## src/rtl/mc_main_control.sv

```systemverilog
// Multi-cycle MIPS main control FSM: sequences FETCH/DECODE/EXEC/MEM/WB and
// drives datapath enables, mux selects and the 3-bit ALUOp to the ALU decoder.
module mc_main_control #(
  parameter bit MEM_WAIT_EN = 1'b1
) (
  input  logic       clk,
  input  logic       rst,
  input  logic [5:0] Opcode,
  input  logic [5:0] Func,
  input  logic       mem_ready,
  output logic       PCWrite,
  output logic       PCWriteCond,
  output logic       BranchNE,
  output logic       IorD,
  output logic       MemRead,
  output logic       MemWrite,
  output logic       IRWrite,
  output logic [1:0] MemtoReg,
  output logic [1:0] RegDst,
  output logic       RegWrite,
  output logic [1:0] ALUSrcA,
  output logic [1:0] ALUSrcB,
  output logic [1:0] PCSource,
  output logic [2:0] ALUOp,
  output logic       illegal
);

  localparam logic [5:0] OP_RTYPE = 6'b000000;
  localparam logic [5:0] OP_J     = 6'b000010;
  localparam logic [5:0] OP_JAL   = 6'b000011;
  localparam logic [5:0] OP_BEQ   = 6'b000100;
  localparam logic [5:0] OP_BNE   = 6'b000101;
  localparam logic [5:0] OP_ADDIU = 6'b001001;
  localparam logic [5:0] OP_SLTI  = 6'b001010;
  localparam logic [5:0] OP_SLTIU = 6'b001011;
  localparam logic [5:0] OP_LUI   = 6'b001111;
  localparam logic [5:0] OP_LW    = 6'b100011;
  localparam logic [5:0] OP_SW    = 6'b101011;

  localparam logic [5:0] FN_SLL   = 6'b000000;
  localparam logic [5:0] FN_JR    = 6'b001000;
  localparam logic [5:0] FN_ADDU  = 6'b100001;
  localparam logic [5:0] FN_SUBU  = 6'b100011;
  localparam logic [5:0] FN_OR    = 6'b100101;
  localparam logic [5:0] FN_SLT   = 6'b101010;

  localparam logic [2:0] ALU_NONE = 3'b000;
  localparam logic [2:0] ALU_SUB  = 3'b001;
  localparam logic [2:0] ALU_RTYP = 3'b010;
  localparam logic [2:0] ALU_SLTU = 3'b011;
  localparam logic [2:0] ALU_SLT  = 3'b100;
  localparam logic [2:0] ALU_LUI  = 3'b101;
  localparam logic [2:0] ALU_ADD  = 3'b110;

  typedef enum logic [3:0] {
    S_RST     = 4'd0,
    S_FETCH   = 4'd1,
    S_DECODE  = 4'd2,
    S_MEM_ADR = 4'd3,
    S_MEM_RD  = 4'd4,
    S_MEM_WB  = 4'd5,
    S_MEM_WR  = 4'd6,
    S_EXE_R   = 4'd7,
    S_R_WB    = 4'd8,
    S_EXE_I   = 4'd9,
    S_I_WB    = 4'd10,
    S_BRANCH  = 4'd11,
    S_JUMP    = 4'd12,
    S_JAL     = 4'd13,
    S_JR      = 4'd14
  } state_t;

  typedef struct packed {
    logic       pc_write;
    logic       pc_write_cond;
    logic       branch_ne;
    logic       i_or_d;
    logic       mem_read;
    logic       mem_write;
    logic       ir_write;
    logic [1:0] mem_to_reg;
    logic [1:0] reg_dst;
    logic       reg_write;
    logic [1:0] alu_src_a;
    logic [1:0] alu_src_b;
    logic [1:0] pc_source;
    logic [2:0] alu_op;
    logic       illegal;
  } ctrl_t;

  state_t state, state_nxt;
  ctrl_t  ctrl;
  logic   ready;
  logic   r_func_ok;

  assign ready = MEM_WAIT_EN ? mem_ready : 1'b1;

  // JR is handled separately; these are the R-type ops that write rd.
  always_comb begin
    unique case (Func)
      FN_SLL, FN_ADDU, FN_SUBU, FN_OR, FN_SLT: r_func_ok = 1'b1;
      default:                                 r_func_ok = 1'b0;
    endcase
  end

  always_ff @(posedge clk) begin
    if (rst) state <= S_RST;
    else     state <= state_nxt;
  end

  always_comb begin
    ctrl      = '0;
    state_nxt = S_FETCH;
    case (state)
      S_RST: state_nxt = S_FETCH;

      S_FETCH: begin
        ctrl.mem_read  = 1'b1;
        ctrl.alu_src_b = 2'b01;
        ctrl.alu_op    = ALU_ADD;
        // PC+4 and IR commit only on the cycle memory delivers the word
        ctrl.ir_write  = ready;
        ctrl.pc_write  = ready;
        state_nxt      = ready ? S_DECODE : S_FETCH;
      end

      S_DECODE: begin
        ctrl.alu_src_b = 2'b11;
        ctrl.alu_op    = ALU_ADD;
        case (Opcode)
          OP_LW, OP_SW: state_nxt = S_MEM_ADR;
          OP_RTYPE: begin
            if (Func == FN_JR)  state_nxt = S_JR;
            else if (r_func_ok) state_nxt = S_EXE_R;
            else begin
              ctrl.illegal = 1'b1;
              state_nxt    = S_FETCH;
            end
          end
          OP_ADDIU, OP_SLTI, OP_SLTIU, OP_LUI: state_nxt = S_EXE_I;
          OP_BEQ, OP_BNE: state_nxt = S_BRANCH;
          OP_J:           state_nxt = S_JUMP;
          OP_JAL:         state_nxt = S_JAL;
          default: begin
            ctrl.illegal = 1'b1;
            state_nxt    = S_FETCH;
          end
        endcase
      end

      S_MEM_ADR: begin
        ctrl.alu_src_a = 2'b01;
        ctrl.alu_src_b = 2'b10;
        ctrl.alu_op    = ALU_ADD;
        state_nxt      = (Opcode == OP_SW) ? S_MEM_WR : S_MEM_RD;
      end

      S_MEM_RD: begin
        ctrl.mem_read = 1'b1;
        ctrl.i_or_d   = 1'b1;
        state_nxt     = ready ? S_MEM_WB : S_MEM_RD;
      end

      S_MEM_WB: begin
        ctrl.reg_write  = 1'b1;
        ctrl.reg_dst    = 2'b00;
        ctrl.mem_to_reg = 2'b01;
        state_nxt       = S_FETCH;
      end

      S_MEM_WR: begin
        ctrl.mem_write = 1'b1;
        ctrl.i_or_d    = 1'b1;
        state_nxt      = ready ? S_FETCH : S_MEM_WR;
      end

      S_EXE_R: begin
        ctrl.alu_src_a = (Func == FN_SLL) ? 2'b10 : 2'b01;
        ctrl.alu_src_b = 2'b00;
        ctrl.alu_op    = ALU_RTYP;
        state_nxt      = S_R_WB;
      end

      S_R_WB: begin
        ctrl.reg_write  = 1'b1;
        ctrl.reg_dst    = 2'b01;
        ctrl.mem_to_reg = 2'b00;
        state_nxt       = S_FETCH;
      end

      S_EXE_I: begin
        ctrl.alu_src_a = 2'b01;
        ctrl.alu_src_b = 2'b10;
        case (Opcode)
          OP_SLTI:  ctrl.alu_op = ALU_SLT;
          OP_SLTIU: ctrl.alu_op = ALU_SLTU;
          OP_LUI:   ctrl.alu_op = ALU_LUI;
          default:  ctrl.alu_op = ALU_ADD;
        endcase
        state_nxt = S_I_WB;
      end

      S_I_WB: begin
        ctrl.reg_write  = 1'b1;
        ctrl.reg_dst    = 2'b00;
        ctrl.mem_to_reg = 2'b00;
        state_nxt       = S_FETCH;
      end

      S_BRANCH: begin
        ctrl.alu_src_a     = 2'b01;
        ctrl.alu_src_b     = 2'b00;
        ctrl.alu_op        = ALU_SUB;
        ctrl.pc_write_cond = 1'b1;
        ctrl.pc_source     = 2'b01;
        ctrl.branch_ne     = (Opcode == OP_BNE);
        state_nxt          = S_FETCH;
      end

      S_JUMP: begin
        ctrl.pc_write  = 1'b1;
        ctrl.pc_source = 2'b10;
        state_nxt      = S_FETCH;
      end

      S_JR: begin
        ctrl.pc_write  = 1'b1;
        ctrl.pc_source = 2'b11;
        state_nxt      = S_FETCH;
      end

      // link value is the already-incremented PC
      S_JAL: begin
        ctrl.pc_write   = 1'b1;
        ctrl.pc_source  = 2'b10;
        ctrl.reg_write  = 1'b1;
        ctrl.reg_dst    = 2'b10;
        ctrl.mem_to_reg = 2'b10;
        state_nxt       = S_FETCH;
      end

      default: begin
        ctrl.alu_op = ALU_NONE;
        state_nxt   = S_FETCH;
      end
    endcase
  end

  assign PCWrite     = ctrl.pc_write;
  assign PCWriteCond = ctrl.pc_write_cond;
  assign BranchNE    = ctrl.branch_ne;
  assign IorD        = ctrl.i_or_d;
  assign MemRead     = ctrl.mem_read;
  assign MemWrite    = ctrl.mem_write;
  assign IRWrite     = ctrl.ir_write;
  assign MemtoReg    = ctrl.mem_to_reg;
  assign RegDst      = ctrl.reg_dst;
  assign RegWrite    = ctrl.reg_write;
  assign ALUSrcA     = ctrl.alu_src_a;
  assign ALUSrcB     = ctrl.alu_src_b;
  assign PCSource    = ctrl.pc_source;
  assign ALUOp       = ctrl.alu_op;
  assign illegal     = ctrl.illegal;

endmodule
```

## config.mk

```make
export PLATFORM = ihp-sg13g2
export DESIGN_NAME = mc_main_control
export DESIGN_NICKNAME = d
export VERILOG_FILES = /design/src/rtl/mc_main_control.sv
export SDC_FILE = /design/constraint.sdc
export NUM_CORES = 1
export LEC_CHECK = 0
export BUFFER_PORTS_ARGS = -buffer_cell sg13g2_buf_2
export CORE_AREA = 18 18 81 84
export DETAILED_ROUTE_END_ITERATION = 8
export DIE_AREA = 0 0 99 102
export GPL_ROUTABILITY_DRIVEN = 0
export PLACE_DENSITY = 0.7
export RECOVER_POWER = 50
export SLEW_MARGIN = 15
export SYNTH_ARGS = -nofsm -noshare
export SYNTH_HDL_FRONTEND = slang
export SYNTH_SLANG_ARGS = --single-unit
```

## constraint.sdc

```tcl
create_clock -name clk -period 1.2 [get_ports clk]
set_clock_uncertainty 0.1 [all_clocks]
set_input_delay 0.3 -clock clk [delete_from_list [all_inputs] [get_ports clk]]
set_output_delay 0.3 -clock clk [all_outputs]
set_load 0.03 [all_outputs]
```

Word level (Yosys, flattened, before mapping)

Index checks and enable logic that the tools add are counted.
W data, S select, Z words.

Equal/unequal tests: 29
Mux-type cells: 26
Reduce and logical (&&, ||, !) cells: 14

Operators by type and width:

| operator             | number |
|---|---|
| $eq A6 B6 Y1 const B | 6 |
| $eq A6 B4 Y1 const B | 5 |
| $eq A4 B4 Y1 const B | 7 |
| $pmux W4 S7          | 1 |
| $pmux W4 S6          | 1 |
| $pmux W5 S4          | 1 |
| $eq A4 B3 Y1 const B | 4 |
| $eq A6 B2 Y1 const B | 2 |
| $eq A6 B3 Y1 const B | 2 |
| $logic_not A6 Y1     | 2 |
| $pmux W2 S3          | 2 |
| $pmux W3 S4          | 1 |
| $reduce_or A2 Y1     | 6 |
| $reduce_or A10 Y1    | 1 |
| $mux W1              | 9 |
| $pmux W3 S3          | 1 |
| $reduce_or A3 Y1     | 3 |
| $eq A4 B2 Y1 const B | 2 |
| $mux W2              | 4 |
| $mux W3              | 2 |
| $reduce_or A5 Y1     | 1 |
| $eq A4 B1 Y1 const B | 1 |
| $mux W4              | 1 |
| $pmux W1 S2          | 2 |
| 2 further kinds      | 2 |

Bits in registers: 4
Logic and storage cells: 70

Depth between registers and ports, before layout

Word-level depth: 7
Depth in mapped cells: 6
Gate-level depth less buffers: 5

Worst setup path before layout

No wires, ideal clock.

Kind: input-to-output
Start: input port Func[0]
End: output port ALUSrcA[1]
Arrival time: 1.040 ns
Required time: 0.800 ns
Slack: -0.240 ns
Stages on the path: 3
Cells stage by stage: nor4_1 nand2b_1 nor4_1

Cells in the longest elaborated chain, start to end: 3

Ends and longest elaborated chain:

| element            | line | text |
|---|---|---|
| start: declaration | 9    | `input logic [5:0] Func,` |
| $logic_not A6 Y1   | 178  | `ctrl.alu_src_a = (Func == FN_SLL) ? 2'b10 : 2'b01;` |
| $mux W2            | 178  |  |
| $pmux W2 S2        | 114  | `case (state)` |
| end: declaration   | 21   | `output logic [1:0] ALUSrcA,` |

Every way passes these cells.

Worst setup path after layout

Start: input port Func[2]
End: output port ALUSrcA[1]

The elaborated chain is that of the path after synthesis.

==> flow_metrics.py <==
metrics = {
    "detailed_routing": {
        "drc": 0,
        "drt_first_pass_iters": 4,
        "viasPerCell": 5.98,
        "wirelength_mm": 5.99,
        "ant_nets": 0,
        "vias": 1494,
        "wl_per_cell_um": 23.9,
        "drt_iter0_drc": 187,
    },
    "sta": {
        "slew_headroom": 0.929,
        "rsz0062_at_grt": "yes",
        "period_share": 1.20,
        "setup_violations": 21,
        "worst_slack_ps": -241,
        "fanout_violations": 0,
        "slew_viol_final": 0,
        "tightest_slew_ps": 179,
        "min_period_ps": 1440,
        "hold_viol": 0,
        "fmaxAchievable_mhz": 694,
        "setup_tns_ps": -1870,
    },
    "floorplanning": {
        "die_w_um": 99,
        "start_util": 0.373,
        "die_h_um": 102,
        "nWellTaps": 0,
        "ios": 37,
        "rows": 17,
        "dieArea_um2": 10100,
        "design.core.area_um2": 4010,
    },
    "worst_setup_path": {
        "endpoint": "ALUSrcA[1]",
        "path_cells": "buf_16, nor4_2, nand2b_1, buf_1, nor4_2, buf_2",
        "critPathLaunch": "Func[2]",
        "slowest_stage": "nor4_2",
        "critPathCaptureType": "output pin",
        "cp_slowest_stage_delay_ps": 170,
        "r2r_cells": 8,
        "rrSetupSlack_ps": -20,
        "crit_top_cell": "nor4_2",
        "critPathLaunchType": "input port",
        "crit_arrival_ps": 1040,
        "rr_startpoint": "state[0]$_SDFF_PP0_",
        "worst-setup-path-type": "in2out",
        "r2r-end": "state[1]$_SDFF_PP0_",
        "critPathMaxFanout": 3,
        "cp.required_ps": 800,
    },
    "placed_design": {
        "place_area_um2": 2220,
        "dp_hpwl_mm": 3.85,
        "port_buffers": 36,
        "place_inst": 219,
        "post-place-ws_ps": -216,
    },
    "cells_and_area": {
        "regMostFlops": "state",
        "layout_common_cells": "56 x buf_1, 31 x buf_8, 23 x buf_2",
        "reg_top3": "state: 4 flops",
        "final_cells": 250,
        "finish.instance_area_um2": 3150,
        "drive_gt1_frac": 0.428,
        "layout_commonest_cell": "buf_1",
        "post-route-util": 0.786,
        "layout.nets": 267,
        "largest_register_ffs": 4,
        "syn2layout_area_growth_pct": 111,
        "antenna_cells": 0,
    },
    "power": {
        "switching_share": 0.293,
        "total_leakage_power_nw": 94.1,
        "p_sw_w": 0.000162,
        "pwr-share-comb": 0.501,
        "pwr-share-seq": 0.338,
        "clkPwrFrac": 0.161,
        "ir_drop_v": 0.00246,
        "power_density_nw_per_um2": 176,
        "p_int_w": 0.000392,
    },
    "synth": {
        "synth_seq_area_share": 0.131,
        "yosysUniqueCellTypes": 31,
        "synth_comb_area_leader": "simple AND/OR/NAND/NOR gates",
        "synth_xor_area_frac": 0.0194,
        "syn-cell-area_um2": 1500,
        "syn_avg_cell_area_um2": 10.8,
        "synth_warnings": 1,
        "synth_seq_cells": 4,
        "synth.area.mux_share": 0.0243,
        "synth_compound_area_frac": 0.222,
        "yosys.area_share.simple": 0.495,
        "synth-main-ff-cell": "dfrbpq_1",
        "syn_inst": 139,
    },
    "clock_network": {
        "cts.sinks": 4,
        "clk_latency_ps": 140,
        "clk_pin_slew_ps": 40,
        "cts_hold_buf": 0,
        "cts_tree": "built",
        "htreeDepth": 1,
        "cts_root_buf": "buf_2",
        "clk_path_buf_depth": 2,
        "cts_buffers": 3,
    },
    "grt": {
        "grt_pass1_wl_mm": 7.80,
        "grt_use_total": 0.0679,
        "gr-total-overflow": 0,
        "grt_max_degree": 9,
        "antenna_found_initial": 0,
        "grt_pass1_vias": 1240,
    },
    "hold_path": {
        "hold_class": "in2reg",
    },
    "status": {
        "status": "complete, but fails checks",
        "violations": "negative setup slack",
    },
    "job": {
        "drv_cap": 0,
    },
}
metrics by stage:
stage,power (W),hold WS [ps]
floorplan,0.000288,322
global placement,0.000358,363
detailed placement,0.000365,363
CTS,0.000493,286
global route,0.000583,285
finish,0.000554,287
how the worst min path moves through the flow:
stage,depth (start not counted),start,to
after floorplan,3,rst,state[1]$_SDFF_PP0_
after CTS,4,rst,state[1]$_SDFF_PP0_
after global placement,3,state[0]$_SDFF_PP0_,state[3]$_SDFF_PP0_
final,4,rst,state[1]$_SDFF_PP0_
after detailed placement,3,state[0]$_SDFF_PP0_,state[3]$_SDFF_PP0_
after global routing,4,rst,state[1]$_SDFF_PP0_
cell families (layout without fill, tap and decap cells):
| logic type | Yosys count | in the layout |
|---|---|---|
| AO/OA/AOI/OAI | 34 | 34 |
| XOR/XNOR | 2 | 2 |
| buffers and inverters | 15 | 123 |
| flip-flops | 4 | 4 |
| multiplexers | 2 | 2 |
| other | 1 | 4 |
| AND/OR/NAND/NOR | 81 | 81 |
cell usage after synthesis (2+ instances only):
cell type / instances / area [um^2]
a22oi_1: 3 / 32.5
a221oi_1: 2 / 29.0
and2_1: 5 / 45.4
nor4_1: 5 / 54.4
nor3_1: 4 / 36.3
buf_8: 3 / 70.8
nor2b_1: 9 / 81.6
and3_1: 2 / 25.4
nand3_1: 4 / 36.3
nor2_1: 17 / 123
nand2_1: 12 / 87.1
or2_1: 4 / 36.3
dfrbpq_1: 4 / 196
nand2b_1: 12 / 109
mux2_1: 2 / 36.3
a21o_1: 2 / 25.4
a21oi_1: 16 / 145
inv_1: 7 / 38.1
and4_1: 2 / 29.0
buf_1: 3 / 21.8
o21ai_1: 11 / 99.8
metal layers:
layer	share of wire	vias up	GRT usage	wire length (um)
Metal5	0	-	0	0
Metal4	0.11	0	0.00517	645
Metal3	0.37	121	0.0847	2210
Metal2	0.52	670	0.194	3140
Metal1	-	703	-	-
worst max-delay path, delay by kind of cell:
family	cells	cell delay [ps]
and+or+nand+nor	3	430
buffers and inverters	3	310
repair_timing:
item / in CTS / in global routing
pin swaps: 19 / 20
setup endpoints to repair: 23 / 24
setup buffers: 19 / 14
gates cloned: 0 / 0
gates resized for setup: 49 / 49
final cells by class:
cell class | count | area (um^2)
Fill cell | 167 | 858
Inverter | 7 | 39.9
Multi-Input combinational cell | 119 | 1320
Clock buffer | 3 | 27.2
Timing Repair Buffer | 113 | 1530
Sequential cell | 4 | 203
Tie cell | 4 | 29.0
power by group through the flow:
stage / registers, W / logic [W] / clock network (W)
global placement: 0.000188 / 0.000170 / 0
finish: 0.000188 / 0.000278 / 0.0000891
global route: 0.000188 / 0.000294 / 0.000101
CTS: 0.000188 / 0.000222 / 0.0000823
detailed placement: 0.000188 / 0.000177 / 0
floorplan: 0.000187 / 0.000101 / 0
Power figures use the tool's default switching activity.
